### src/rtl/mc_ctrl_if.sv
// mc_ctrl_if: control/status bundle between the multi-cycle sequencer and the datapath
interface mc_ctrl_if;
  logic [5:0] opcode;
  logic [5:0] funct;
  logic       zero;
  logic       im_ready;
  logic       dm_ready;
  logic       im_req;
  logic       dm_req;
  logic       ir_we;
  logic       pc_we;
  logic [1:0] pc_sel;
  logic       grf_we;
  logic       dm_we;
  logic [2:0] alu_op;
  logic [1:0] ext_op;
  logic       alu_b_sel;
  logic [1:0] grf_a3_sel;
  logic [1:0] grf_wd_sel;
  logic       retire;
  logic       illegal;
  modport master (
    input  opcode, funct, zero, im_ready, dm_ready,
    output im_req, dm_req, ir_we, pc_we, pc_sel, grf_we, dm_we, alu_op, ext_op,
           alu_b_sel, grf_a3_sel, grf_wd_sel, retire, illegal
  );
  modport slave (
    output opcode, funct, zero, im_ready, dm_ready,
    input  im_req, dm_req, ir_we, pc_we, pc_sel, grf_we, dm_we, alu_op, ext_op,
           alu_b_sel, grf_a3_sel, grf_wd_sel, retire, illegal
  );
endinterface

### src/rtl/mc_ctrl.sv
// mc_ctrl: multi-cycle FETCH/DECODE/EXEC/MEM/WB control sequencer for the MIPS subset datapath
module mc_ctrl (
  input logic       clk,
  input logic       reset,
  mc_ctrl_if.master bus
);
  typedef enum logic [2:0] {FETCH, DECODE, EXEC, MEM, WB} state_t;
  typedef enum logic [3:0] {C_NOP, C_ADDU, C_SUBU, C_ORI, C_LUI, C_LW, C_SW, C_BEQ, C_JAL, C_JR, C_ILL} cls_t;
  state_t     state_q, state_d;
  logic [5:0] op_q, op_d, fn_q, fn_d;
  cls_t       cls;
  always_comb begin
    cls = C_ILL;
    case (op_q)
      6'h00: cls = fn_q == 6'h21 ? C_ADDU : fn_q == 6'h23 ? C_SUBU :
                   fn_q == 6'h08 ? C_JR   : fn_q == 6'h00 ? C_NOP  : C_ILL;
      6'h0d: cls = C_ORI;
      6'h0f: cls = C_LUI;
      6'h23: cls = C_LW;
      6'h2b: cls = C_SW;
      6'h04: cls = C_BEQ;
      6'h03: cls = C_JAL;
      default: cls = C_ILL;
    endcase
  end
  always_comb begin
    state_d        = state_q;
    op_d           = op_q;
    fn_d           = fn_q;
    bus.im_req     = 1'b0;
    bus.dm_req     = 1'b0;
    bus.ir_we      = 1'b0;
    bus.pc_we      = 1'b0;
    bus.pc_sel     = 2'd0;
    bus.grf_we     = 1'b0;
    bus.dm_we      = 1'b0;
    bus.alu_op     = 3'd0;
    bus.ext_op     = 2'd0;
    bus.alu_b_sel  = 1'b0;
    bus.grf_a3_sel = 2'd0;
    bus.grf_wd_sel = 2'd0;
    bus.retire     = 1'b0;
    bus.illegal    = 1'b0;
    // ALU-path selects are set in EXEC and held through MEM and WB
    if (state_q == EXEC || state_q == MEM || state_q == WB) begin
      bus.alu_op    = (cls == C_SUBU || cls == C_BEQ) ? 3'd1 : cls == C_ORI ? 3'd2 : 3'd0;
      bus.ext_op    = cls == C_LUI ? 2'd2 : (cls == C_LW || cls == C_SW || cls == C_BEQ) ? 2'd1 : 2'd0;
      bus.alu_b_sel = cls == C_ORI || cls == C_LW || cls == C_SW;
    end
    case (state_q)
      FETCH: begin
        bus.im_req = 1'b1;
        bus.ir_we  = bus.im_ready;
        bus.pc_we  = bus.im_ready;
        if (bus.im_ready) begin
          op_d    = bus.opcode;
          fn_d    = bus.funct;
          state_d = DECODE;
        end
      end
      DECODE: begin
        if (cls == C_NOP || cls == C_ILL) begin
          bus.retire  = 1'b1;
          bus.illegal = cls == C_ILL;
          state_d     = FETCH;
        end else state_d = EXEC;
      end
      EXEC: begin
        if (cls == C_BEQ) begin
          bus.pc_we  = bus.zero;
          bus.pc_sel = 2'd1;
          bus.retire = 1'b1;
          state_d    = FETCH;
        end else if (cls == C_JAL) begin
          bus.grf_we     = 1'b1;
          bus.grf_a3_sel = 2'd2;
          bus.grf_wd_sel = 2'd3;
          bus.pc_we      = 1'b1;
          bus.pc_sel     = 2'd2;
          bus.retire     = 1'b1;
          state_d        = FETCH;
        end else if (cls == C_JR) begin
          bus.pc_we  = 1'b1;
          bus.pc_sel = 2'd3;
          bus.retire = 1'b1;
          state_d    = FETCH;
        end else state_d = (cls == C_LW || cls == C_SW) ? MEM : WB;
      end
      MEM: begin
        bus.dm_req = 1'b1;
        bus.dm_we  = cls == C_SW;
        if (bus.dm_ready) begin
          bus.retire = cls == C_SW;
          state_d    = cls == C_SW ? FETCH : WB;
        end
      end
      WB: begin
        bus.grf_we     = 1'b1;
        bus.grf_a3_sel = (cls == C_ADDU || cls == C_SUBU) ? 2'd0 : 2'd1;
        bus.grf_wd_sel = cls == C_LUI ? 2'd2 : cls == C_LW ? 2'd1 : 2'd0;
        bus.retire     = 1'b1;
        state_d        = FETCH;
      end
      default: state_d = FETCH;
    endcase
  end
  always_ff @(posedge clk) begin
    if (reset) begin
      state_q <= FETCH;
      op_q    <= '0;
      fn_q    <= '0;
    end else begin
      state_q <= state_d;
      op_q    <= op_d;
      fn_q    <= fn_d;
    end
  end
endmodule

### src/flat_wrapper.sv
// flat-port wrapper written by rule: the top's interface ports become plain ports
module mc_ctrl_flat 
  (clk, reset, bus_opcode, bus_funct, bus_zero, bus_im_ready, bus_dm_ready, bus_im_req, bus_dm_req, bus_ir_we, bus_pc_we, bus_pc_sel, bus_grf_we, bus_dm_we, bus_alu_op, bus_ext_op, bus_alu_b_sel, bus_grf_a3_sel, bus_grf_wd_sel, bus_retire, bus_illegal);
  mc_ctrl_if bus_i ();
  input logic clk;
  input logic reset;
  input wire logic [$bits(bus_i.opcode)-1:0] bus_opcode;
  input wire logic [$bits(bus_i.funct)-1:0] bus_funct;
  input wire logic [$bits(bus_i.zero)-1:0] bus_zero;
  input wire logic [$bits(bus_i.im_ready)-1:0] bus_im_ready;
  input wire logic [$bits(bus_i.dm_ready)-1:0] bus_dm_ready;
  output wire logic [$bits(bus_i.im_req)-1:0] bus_im_req;
  output wire logic [$bits(bus_i.dm_req)-1:0] bus_dm_req;
  output wire logic [$bits(bus_i.ir_we)-1:0] bus_ir_we;
  output wire logic [$bits(bus_i.pc_we)-1:0] bus_pc_we;
  output wire logic [$bits(bus_i.pc_sel)-1:0] bus_pc_sel;
  output wire logic [$bits(bus_i.grf_we)-1:0] bus_grf_we;
  output wire logic [$bits(bus_i.dm_we)-1:0] bus_dm_we;
  output wire logic [$bits(bus_i.alu_op)-1:0] bus_alu_op;
  output wire logic [$bits(bus_i.ext_op)-1:0] bus_ext_op;
  output wire logic [$bits(bus_i.alu_b_sel)-1:0] bus_alu_b_sel;
  output wire logic [$bits(bus_i.grf_a3_sel)-1:0] bus_grf_a3_sel;
  output wire logic [$bits(bus_i.grf_wd_sel)-1:0] bus_grf_wd_sel;
  output wire logic [$bits(bus_i.retire)-1:0] bus_retire;
  output wire logic [$bits(bus_i.illegal)-1:0] bus_illegal;
  assign bus_i.opcode = bus_opcode;
  assign bus_i.funct = bus_funct;
  assign bus_i.zero = bus_zero;
  assign bus_i.im_ready = bus_im_ready;
  assign bus_i.dm_ready = bus_dm_ready;
  assign bus_im_req = bus_i.im_req;
  assign bus_dm_req = bus_i.dm_req;
  assign bus_ir_we = bus_i.ir_we;
  assign bus_pc_we = bus_i.pc_we;
  assign bus_pc_sel = bus_i.pc_sel;
  assign bus_grf_we = bus_i.grf_we;
  assign bus_dm_we = bus_i.dm_we;
  assign bus_alu_op = bus_i.alu_op;
  assign bus_ext_op = bus_i.ext_op;
  assign bus_alu_b_sel = bus_i.alu_b_sel;
  assign bus_grf_a3_sel = bus_i.grf_a3_sel;
  assign bus_grf_wd_sel = bus_i.grf_wd_sel;
  assign bus_retire = bus_i.retire;
  assign bus_illegal = bus_i.illegal;
  mc_ctrl u_core (.clk(clk), .reset(reset), .bus(bus_i));
endmodule
### config.mk
export PLATFORM = ihp-sg13g2
export DESIGN_NAME = mc_ctrl_flat
export DESIGN_NICKNAME = d
export VERILOG_FILES = /design/src/rtl/mc_ctrl_if.sv /design/src/rtl/mc_ctrl.sv /design/src/flat_wrapper.sv
export SDC_FILE = /design/constraint.sdc
export NUM_CORES = 1
export LEC_CHECK = 0
export BUFFER_PORTS_ARGS = -buffer_cell sg13g2_buf_2
export CORE_MARGIN = 22
export CORE_UTILIZATION = 41
export CTS_CLUSTER_DIAMETER = 150
export CTS_CLUSTER_SIZE = 7
export DETAILED_ROUTE_END_ITERATION = 8
export HOLD_SLACK_MARGIN = 0.08
export PLACE_DENSITY_LB_ADDON = 0.05
export SYNTH_ARGS = -nofsm -noshare
export SYNTH_HDL_FRONTEND = slang
export SYNTH_SLANG_ARGS = --single-unit
### constraint.sdc
create_clock -name clk -period 1.75 [get_ports clk]
set_clock_uncertainty 0.15 [all_clocks]
set_input_delay 0.35 -clock clk [delete_from_list [all_inputs] [get_ports clk]]
set_output_delay 0.35 -clock clk [all_outputs]
set_load 0.01 [all_outputs]
==> results of run 1 <==
-- timing repair --
| action | in CTS | in global routing |
|---|---|---|
| setup buffers | 8 | 8 |
| pin swaps | 8 | 6 |
| hold buffers | 0 | 0 |
| hold endpoints to repair | 0 | 0 |
| setup endpoints to repair | 8 | 10 |
| resized for setup | 11 | 19 |
-- critical path, cell delays in order (launching register included) --
cell	delay, ns
sg13g2_dfrbpq_2	0.20
sg13g2_or4_2	0.27
sg13g2_nor3_2	0.10
sg13g2_a221oi_1	0.11
sg13g2_buf_2	0.13
sg13g2_buf_1	0.10
sg13g2_mux2_2	0.14
sg13g2_o21ai_1	0.09
sg13g2_buf_2	0.10
-- report_power, final --
group | switching, mW | internal (mW)
sequential | 0.0157 | 0.496
combinational | 0.130 | 0.126
clock | 0.0803 | 0.106
-- cells by family (layout without fill, tap and decap cells) --
kind of cell,Yosys count,after routing,share of synthesized area (%)
xor+xnor,1,1,0.701
buf+inv,13,88,4.73
compound gates,34,34,16.0
other cells,2,16,0.701
flops,15,15,35.5
simple gates,95,95,40.5
mux,2,2,1.93
-- synthesized netlist by cell type --
master | instances | area (sq um)
sg13g2_nand3_1 | 3 | 27.2
sg13g2_nor4_1 | 2 | 21.8
sg13g2_or2_1 | 3 | 27.2
sg13g2_mux2_2 | 2 | 39.9
sg13g2_buf_8 | 1 | 23.6
sg13g2_a21oi_1 | 20 | 181
sg13g2_tiehi | 1 | 7.26
sg13g2_buf_1 | 5 | 36.3
sg13g2_nand3b_1 | 4 | 50.8
sg13g2_and3_1 | 2 | 25.4
sg13g2_nor2b_1 | 3 | 27.2
sg13g2_dfrbpq_1 | 15 | 735
sg13g2_o21ai_1 | 8 | 72.6
sg13g2_and4_1 | 2 | 29.0
sg13g2_nand2_1 | 32 | 232
sg13g2_or4_2 | 1 | 16.3
sg13g2_nand4_1 | 4 | 43.5
sg13g2_a21o_1 | 1 | 12.7
sg13g2_a221oi_1 | 3 | 43.5
sg13g2_nor3_1 | 11 | 99.8
sg13g2_xnor2_1 | 1 | 14.5
sg13g2_nand2b_1 | 8 | 72.6
sg13g2_inv_1 | 7 | 38.1
sg13g2_tielo | 1 | 7.26
sg13g2_and2_1 | 3 | 27.2
sg13g2_a22oi_1 | 2 | 21.7
sg13g2_or3_2 | 2 | 29.0
sg13g2_nor2_1 | 15 | 109
-- per-stage QoR --
stage	util (%)	total power [mW]	instances	TNS [ns]	worst slack, ns
2_1_floorplan	-	0.648	176	0	0.0728
3_3_place_gp	54.5	0.719	230	0	0.0237
3_5_place_dp	54.5	0.724	230	-0.0916	-0.0641
4_1_cts	58.2	0.928	243	-0.825	-0.203
5_1_grt	61.3	1.01	251	-1.42	-0.272
6_report	61.3	0.954	251	-0.678	-0.164
-- area by class of cell --
type	count	area, sq um	share of cell area, %
Multi-Input combinational cell	132	1310	44.5
Inverter	7	39.9	1.36
Tie cell	16	116	3.94
Clock inverter	1	5.44	0.185
Clock buffer	5	72.6	2.46
Timing Repair Buffer	75	655	22.2
Sequential cell	15	746	25.3
-- registers in the layout, summed over array words and instances, names as in the netlist --
name,count
u_core.op_q,6
u_core.state_q,3
u_core.fn_q,6
-- layer usage --
| layer | up-vias | routed length [um] | share of wire [%] | global-route usage, % |
|---|---|---|---|---|
| Metal1 | 736 | - | - | - |
| Metal2 | 638 | 2800 | 52 | 15.7 |
| Metal3 | 54 | 2250 | 42 | 8.90 |
| Metal4 | 0 | 299 | 5.6 | 0.0754 |
| Metal5 | - | 0 | 0 | 0 |
-- worst paths after layout --
check                           slack (ns)                end
worst max-delay path                 -0.16         bus_retire
worst min-delay path                  0.17     u_core.fn_q[1]
worst max register to register        0.14  u_core.state_q[1]
worst min register to register        0.17     u_core.fn_q[1]
==> impl_results.html, run 1 <==
<table>
<tr><th>Metric</th><th>Value</th></tr>
<tr><th colspan="2">Status</th></tr>
<tr><td>Outcome</td><td>finished with violations</td></tr>
<tr><td>Failing checks</td><td>setup timing</td></tr>
<tr><th colspan="2">Worst setup path</th></tr>
<tr><td>Critical R2R Launch</td><td>u_core.op_q[0]</td></tr>
<tr><td>Worst reg2reg path depth</td><td>9</td></tr>
<tr><td>Critical Setup Path Class</td><td>flip-flop to output pin</td></tr>
<tr><td>Startpoint of the most critical setup path</td><td>u_core.op_q[0]</td></tr>
<tr><td>Critical Path End Type</td><td>output pin</td></tr>
<tr><td>CP startpoint kind</td><td>flip-flop</td></tr>
<tr><td>Critical path peak fanout</td><td>6</td></tr>
<tr><td>Signal arrival time at the worst endpoint</td><td>1.41 ns</td></tr>
<tr><td>WP data required</td><td>1.25 ns</td></tr>
<tr><th colspan="2">Floorplan</th></tr>
<tr><td>Y dimension of the die</td><td>115 um</td></tr>
<tr><td>Count of pins on the block boundary</td><td>37</td></tr>
<tr><td>Core ar.</td><td>4800 sq um</td></tr>
<tr><td>Initial standard-cell utilization of the core</td><td>43.2%</td></tr>
<tr><td>Die area</td><td>13200 sq um</td></tr>
<tr><td>Site row count</td><td>18</td></tr>
<tr><td>Tapcells</td><td>0</td></tr>
<tr><td>Horiz. Die Dim</td><td>115 um</td></tr>
<tr><th colspan="2">Clocking</th></tr>
<tr><td>H-tree levels</td><td>2</td></tr>
<tr><td>Worst skew pair latency</td><td>0.18 ns</td></tr>
<tr><td>CTS clk-pin slew, worst paths</td><td>0.04 ns</td></tr>
<tr><td>Clock tree root buffer cell</td><td>sg13g2_buf_4</td></tr>
<tr><td>Number of buffers on the longest clock path</td><td>2</td></tr>
<tr><td>Number of clock buffers inserted by TritonCTS</td><td>5</td></tr>
<tr><td>CTS tree</td><td>done</td></tr>
<tr><td>Number of sinks handled by clock tree synthesis</td><td>15</td></tr>
<tr><th colspan="2">Worst hold path</th></tr>
<tr><td>Source of the worst hold timing path</td><td>u_core.fn_q[1]</td></tr>
<tr><td>Path category of the worst min-delay check</td><td>flip-flop to flip-flop</td></tr>
<tr><td>Cell depth of the worst hold path</td><td>2</td></tr>
<tr><th colspan="2">Routing</th></tr>
<tr><td>Routed Wire Length</td><td>5350 um</td></tr>
<tr><td>Number of remaining DRC errors</td><td>0</td></tr>
<tr><td>Antenna viol nets, final</td><td>0</td></tr>
<tr><td>Drt pass-1 iters</td><td>4</td></tr>
<tr><td>Ratio of routed vias to standard cells</td><td>5.69</td></tr>
<tr><td>Via count</td><td>1428</td></tr>
<tr><td>Average routed wire per standard cell</td><td>21.3 um</td></tr>
<tr><td>Detailed Route Iter0 Violations</td><td>118</td></tr>
<tr><th colspan="2">Timing</th></tr>
<tr><td>Final setup fails</td><td>7</td></tr>
<tr><td>Post-route minimum period</td><td>1.91 ns</td></tr>
<tr><td>Final-report max-slew violation count</td><td>0</td></tr>
<tr><td>Number of max-fanout violations in the final report</td><td>0</td></tr>
<tr><td>Slew HR</td><td>91.7%</td></tr>
<tr><td>Timing-limited maximum frequency</td><td>523 MHz</td></tr>
<tr><td>Unrepaired setup endpoints after global routing</td><td>true</td></tr>
<tr><td>Worst path setup slack after routing</td><td>-0.164 ns</td></tr>
<tr><td>Hold violation count in the final report</td><td>0</td></tr>
<tr><td>Slew at the pin closest to its max-slew limit</td><td>0.209 ns</td></tr>
<tr><td>Period utilisation layout</td><td>109%</td></tr>
<tr><td>Hold slack</td><td>0.174 ns</td></tr>
<tr><th colspan="2">Flow run</th></tr>
<tr><td>Maximum capacitance violations</td><td>0</td></tr>
<tr><th colspan="2">Placement</th></tr>
<tr><td>Cell area reported after detailed placement</td><td>2610 sq um</td></tr>
<tr><td>Routability cong.</td><td>0.488</td></tr>
<tr><td>Total half-perimeter wirelength after legalization and detailed placement</td><td>4190 um</td></tr>
<tr><td>Count of input and output buffers</td><td>35</td></tr>
<tr><th colspan="2">Synthesis</th></tr>
<tr><td>Mean area per synthesized cell</td><td>12.8 sq um</td></tr>
<tr><td>Register area share after synthesis</td><td>35.5%</td></tr>
<tr><td>Number of warnings reported in the yosys synthesis log</td><td>1</td></tr>
<tr><td>Number of instances in the synthesized netlist</td><td>162</td></tr>
<tr><td>Total of flip-flops plus latches after synthesis</td><td>15</td></tr>
<tr><td>Number of distinct library cell variants in the gate-level netlist after synthesis</td><td>28</td></tr>
<tr><td>Post-Synthesis Cell Area</td><td>2070 sq um</td></tr>
<tr><th colspan="2">Global routing</th></tr>
<tr><td>Number of antenna violations at the first check in global routing</td><td>0</td></tr>
<tr><td>Vias in the first global route</td><td>1419</td></tr>
<tr><td>Total GRT Usage</td><td>5.95%</td></tr>
<tr><td>Pin count of the biggest net entering global routing</td><td>9</td></tr>
<tr><td>Wire length of the first global-routing pass</td><td>8500 um</td></tr>
<tr><td>Leftover overflow at the end of global routing</td><td>0</td></tr>
<tr><th colspan="2">Finish</th></tr>
<tr><td>Non-Filler Cell Area, Final</td><td>2940 sq um</td></tr>
<tr><td>Leading cell types in the layout, fill and taps excluded</td><td>sg13g2_buf_2 (40), sg13g2_nand2_1 (31), sg13g2_buf_1 (31), sg13g2_a21oi_1 (18), sg13g2_tiehi (15)</td></tr>
<tr><td>Count of inserted antenna diode cells</td><td>0</td></tr>
<tr><td>Synthesis-to-layout area growth</td><td>42.1%</td></tr>
<tr><td>Number of nets in the layout</td><td>269</td></tr>
<tr><td>Number of fill cells in the layout</td><td>311</td></tr>
<tr><td>Most frequent standard cell in the layout excluding fill and tap cells</td><td>sg13g2_buf_2</td></tr>
<tr><td>Share of final-layout standard cells stronger than drive strength 1</td><td>30.7%</td></tr>
<tr><th colspan="2">Power and ir drop</th></tr>
<tr><td>Total leakage power</td><td>122 nW</td></tr>
<tr><td>Power per cell area</td><td>324 nW/um^2</td></tr>
<tr><td>Peak supply drop</td><td>3.60 mV</td></tr>
</table>
No activity file was read; power rests on OpenSTA's default activity.
==> run 2: changes to the inputs <==
- clock period: 1.75 -> 2 ns (I/O delays scaled with it)
==> run 2 against run 1 <==
Against the previous run:
- the run still ends with setup timing unresolved
- design area shrank 6.3%
- routed wire length shrank 3.2%
- die area is the same
- sequential power shrank 12%
- register-to-register slack gained 0.19 ns
- combinational power shrank 21%
- global-route usage shrank 0.28 points
- sequential cell count is the same
- final cell count shrank 6.4%
- worst setup slack gained 0.14 ns
- first-iteration DRC count shrank 18%
- critical endpoint unchanged
- largest cell class unchanged
- highest routed layer unchanged
==> impl_results.html, run 2 (synthesis results as in run 1) <==
<table>
<tr><th>Metric</th><th>Value</th></tr>
<tr><th colspan="2">Timing</th></tr>
<tr><td>Final-report max-slew violation count</td><td>0 (unchanged)</td></tr>
<tr><td>Post-route minimum period</td><td>2.03 ns</td></tr>
<tr><td>Slew HR</td><td>86.5% (was 91.7%)</td></tr>
<tr><td>Period utilisation layout</td><td>101%</td></tr>
<tr><td>Unrepaired setup endpoints after global routing</td><td>true (unchanged)</td></tr>
<tr><td>Timing-limited maximum frequency</td><td>494 MHz</td></tr>
<tr><td>Final setup fails</td><td>1 (was 7)</td></tr>
<tr><td>Setup total negative slack</td><td>-0.0258 ns (was -0.678 ns)</td></tr>
<tr><td>Number of max-fanout violations in the final report</td><td>0 (unchanged)</td></tr>
<tr><td>Worst path setup slack after routing</td><td>-0.0258 ns (was -0.164 ns)</td></tr>
<tr><td>Slew at the pin closest to its max-slew limit</td><td>0.338 ns (was 0.209 ns)</td></tr>
<tr><td>Hold violation count in the final report</td><td>0 (unchanged)</td></tr>
<tr><th colspan="2">Placement</th></tr>
<tr><td>Routability cong.</td><td>0.492 (was 0.488)</td></tr>
<tr><td>Instance count after placement with tap cells included</td><td>216 (was 230)</td></tr>
<tr><td>Count of input and output buffers</td><td>35 (unchanged)</td></tr>
<tr><td>Cell area reported after detailed placement</td><td>2510 sq um (was 2610 sq um)</td></tr>
<tr><td>Total half-perimeter wirelength after legalization and detailed placement</td><td>4120 um (was 4190 um)</td></tr>
<tr><th colspan="2">Worst setup path</th></tr>
<tr><td>Signal arrival time at the worst endpoint</td><td>1.48 ns (was 1.41 ns)</td></tr>
<tr><td>Worst reg2reg path depth</td><td>8 (was 9)</td></tr>
<tr><td>Critical path peak fanout</td><td>5 (was 6)</td></tr>
<tr><td>Critical Setup Path Class</td><td>flip-flop to output pin (unchanged)</td></tr>
<tr><td>CP startpoint kind</td><td>flip-flop (unchanged)</td></tr>
<tr><td>Endpoint of the most critical register-to-register path</td><td>u_core.state_q[1] (unchanged)</td></tr>
<tr><td>Startpoint of the most critical setup path</td><td>u_core.op_q[2] (was u_core.op_q[0])</td></tr>
<tr><td>Critical R2R Launch</td><td>u_core.op_q[1] (was u_core.op_q[0])</td></tr>
<tr><td>WP data required</td><td>1.45 ns (was 1.25 ns)</td></tr>
<tr><td>Crit path capture</td><td>bus_retire (unchanged)</td></tr>
<tr><td>Critical Path End Type</td><td>output pin (unchanged)</td></tr>
<tr><td>Register-to-register setup slack</td><td>0.33 ns (was 0.14 ns)</td></tr>
<tr><th colspan="2">Worst hold path</th></tr>
<tr><td>Path category of the worst min-delay check</td><td>flip-flop to flip-flop (unchanged)</td></tr>
<tr><th colspan="2">Finish</th></tr>
<tr><td>Count of inserted antenna diode cells</td><td>0 (unchanged)</td></tr>
<tr><td>Synthesis-to-layout area growth</td><td>33.1% (was 42.1%)</td></tr>
<tr><td>Finished Core Util</td><td>57.4% (was 61.3%)</td></tr>
<tr><td>Non-filler instance count after layout</td><td>235 (was 251)</td></tr>
<tr><td>Number of fill cells in the layout</td><td>299 (was 311)</td></tr>
<tr><td>Registers with the most flip-flops</td><td>u_core.fn_q (6), u_core.op_q (6), u_core.state_q (3) (unchanged)</td></tr>
<tr><td>Share of final-layout standard cells stronger than drive strength 1</td><td>26.8% (was 30.7%)</td></tr>
<tr><td>Leading cell types in the layout, fill and taps excluded</td><td>sg13g2_buf_2 (38), sg13g2_nand2_1 (31), sg13g2_buf_1 (21), sg13g2_a21oi_1 (17), sg13g2_tiehi (15) (was sg13g2_buf_2 (40), sg13g2_nand2_1 (31), sg13g2_buf_1 (31), sg13g2_a21oi_1 (18), sg13g2_tiehi (15))</td></tr>
<tr><td>Number of nets in the layout</td><td>253 (was 269)</td></tr>
<tr><td>Most frequent standard cell in the layout excluding fill and tap cells</td><td>sg13g2_buf_2 (unchanged)</td></tr>
<tr><td>Non-Filler Cell Area, Final</td><td>2760 sq um (was 2940 sq um)</td></tr>
<tr><th colspan="2">Clocking</th></tr>
<tr><td>Hold buffers post-CTS</td><td>0 (unchanged)</td></tr>
<tr><td>CTS clk-pin slew, worst paths</td><td>0.04 ns (about the same)</td></tr>
<tr><td>Number of buffers on the longest clock path</td><td>2 (unchanged)</td></tr>
<tr><td>Number of clock buffers inserted by TritonCTS</td><td>5 (unchanged)</td></tr>
<tr><td>CTS tree</td><td>done (unchanged)</td></tr>
<tr><td>Worst skew pair latency</td><td>0.18 ns (about the same)</td></tr>
<tr><td>H-tree levels</td><td>2 (unchanged)</td></tr>
<tr><td>Clock tree root buffer cell</td><td>sg13g2_buf_4 (unchanged)</td></tr>
<tr><td>Number of sinks handled by clock tree synthesis</td><td>15 (unchanged)</td></tr>
<tr><th colspan="2">Power and ir drop</th></tr>
<tr><td>Power per cell area</td><td>296 nW/um^2 (was 324 nW/um^2)</td></tr>
<tr><td>Total leakage power</td><td>136 nW (was 122 nW)</td></tr>
<tr><td>Peak supply drop</td><td>2.39 mV (was 3.60 mV)</td></tr>
<tr><th colspan="2">Global routing</th></tr>
<tr><td>Wire length of the first global-routing pass</td><td>8080 um (was 8500 um)</td></tr>
<tr><td>Pin count of the biggest net entering global routing</td><td>9 (unchanged)</td></tr>
<tr><td>Total GRT Usage</td><td>5.67% (was 5.95%)</td></tr>
<tr><td>Vias in the first global route</td><td>1317 (was 1419)</td></tr>
<tr><td>Leftover overflow at the end of global routing</td><td>0 (unchanged)</td></tr>
<tr><td>Number of antenna violations at the first check in global routing</td><td>0 (unchanged)</td></tr>
<tr><th colspan="2">Routing</th></tr>
<tr><td>Detailed Route Iter0 Violations</td><td>97 (was 118)</td></tr>
<tr><td>Average routed wire per standard cell</td><td>22.0 um (was 21.3 um)</td></tr>
<tr><td>Antenna viol nets, final</td><td>0 (unchanged)</td></tr>
<tr><td>Drt pass-1 iters</td><td>4 (unchanged)</td></tr>
<tr><td>Number of remaining DRC errors</td><td>0 (unchanged)</td></tr>
<tr><td>Via count</td><td>1334 (was 1428)</td></tr>
<tr><td>Ratio of routed vias to standard cells</td><td>5.68 (was 5.69)</td></tr>
<tr><td>Routed Wire Length</td><td>5180 um (was 5350 um)</td></tr>
<tr><th colspan="2">Flow run</th></tr>
<tr><td>Maximum capacitance violations</td><td>0 (unchanged)</td></tr>
<tr><th colspan="2">Status</th></tr>
<tr><td>Outcome</td><td>finished with violations (unchanged)</td></tr>
<tr><td>Failing checks</td><td>setup timing (unchanged)</td></tr>
<tr><th colspan="2">Floorplan</th></tr>
<tr><td>Core ar.</td><td>4800 sq um (unchanged)</td></tr>
<tr><td>Initial standard-cell utilization of the core</td><td>43.2% (unchanged)</td></tr>
<tr><td>Count of pins on the block boundary</td><td>37 (unchanged)</td></tr>
<tr><td>Y dimension of the die</td><td>115 um (unchanged)</td></tr>
<tr><td>Die area</td><td>13200 sq um (unchanged)</td></tr>
<tr><td>Tapcells</td><td>0 (unchanged)</td></tr>
<tr><td>Site row count</td><td>18 (unchanged)</td></tr>
<tr><td>Horiz. Die Dim</td><td>115 um (unchanged)</td></tr>
</table>
==> run 2: changes by cell type in the layout (fill, tap and decap cells not counted), sizes merged <==
cell	before	now
buf	80	64
==> run 2: worst min-delay path by stage <==
stage | from | end | slack (ns) | cells after the start
2_1_floorplan | u_core.fn_q[3] | u_core.fn_q[3] | 0.14 | 2
3_3_place_gp | u_core.fn_q[1] | u_core.fn_q[1] | 0.17 | 2
3_5_place_dp | u_core.fn_q[4] | u_core.fn_q[4] | 0.17 | 2
4_1_cts | u_core.fn_q[4] | u_core.fn_q[4] | 0.18 | 2
5_1_grt | u_core.fn_q[4] | u_core.fn_q[4] | 0.21 | 2
6_report | u_core.fn_q[4] | u_core.fn_q[4] | 0.18 | 2
==> run 2: repair_timing <==
action | CTS | global route
resized for setup | 6 | 12
setup buffers | 3 | 11
endpoints found under the setup margin | 4 | 7
pin swaps | 4 | 13
endpoints found under the hold margin | 0 | 0
==> run 2: critical path: stages, from the launching register on <==
cell	delay (ns)
sg13g2_dfrbpq_2	0.20
sg13g2_nand3b_1	0.14
sg13g2_a21o_1	0.13
sg13g2_a221oi_1	0.31
sg13g2_buf_1	0.15
sg13g2_a21oi_2	0.04
sg13g2_a221oi_1	0.16
sg13g2_o21ai_1	0.07
sg13g2_buf_2	0.09
==> run 2: report_power, final <==
part	internal [mW]	switching [mW]
Clock	0.0930	0.0723
Combinational	0.0952	0.107
Sequential	0.433	0.0162
==> run 2: stage by stage <==
step                      hold slack [ns]  power [mW]  setup slack [ns]
after floorplan                     0.140       0.567             0.273
final                               0.183       0.817           -0.0258
after global routing                0.215       0.858            -0.121
after global placement              0.167       0.615             0.115
after CTS                           0.180       0.798          -0.00987
after detailed placement            0.170       0.620            0.0606
==> run 2: layer usage <==
metal	part of all wire (%)	track usage, %	wire (um)	vias up
Metal1	-	-	-	705
Metal2	53	15.6	2760	596
Metal3	42	8.06	2190	33
Metal4	4.2	0	219	0
Metal5	0	0	0	-
==> run 2: final cells by class <==
cell class / instances / area, sq um / share of cell area, %
Clock buffer: 5 / 72.6 / 2.63
Clock inverter: 1 / 5.44 / 0.197
Inverter: 7 / 38.1 / 1.38
Multi-Input combinational cell: 132 / 1280 / 46.6
Sequential cell: 15 / 744 / 27.0
Tie cell: 16 / 116 / 4.21
Timing Repair Buffer: 59 / 497 / 18.0
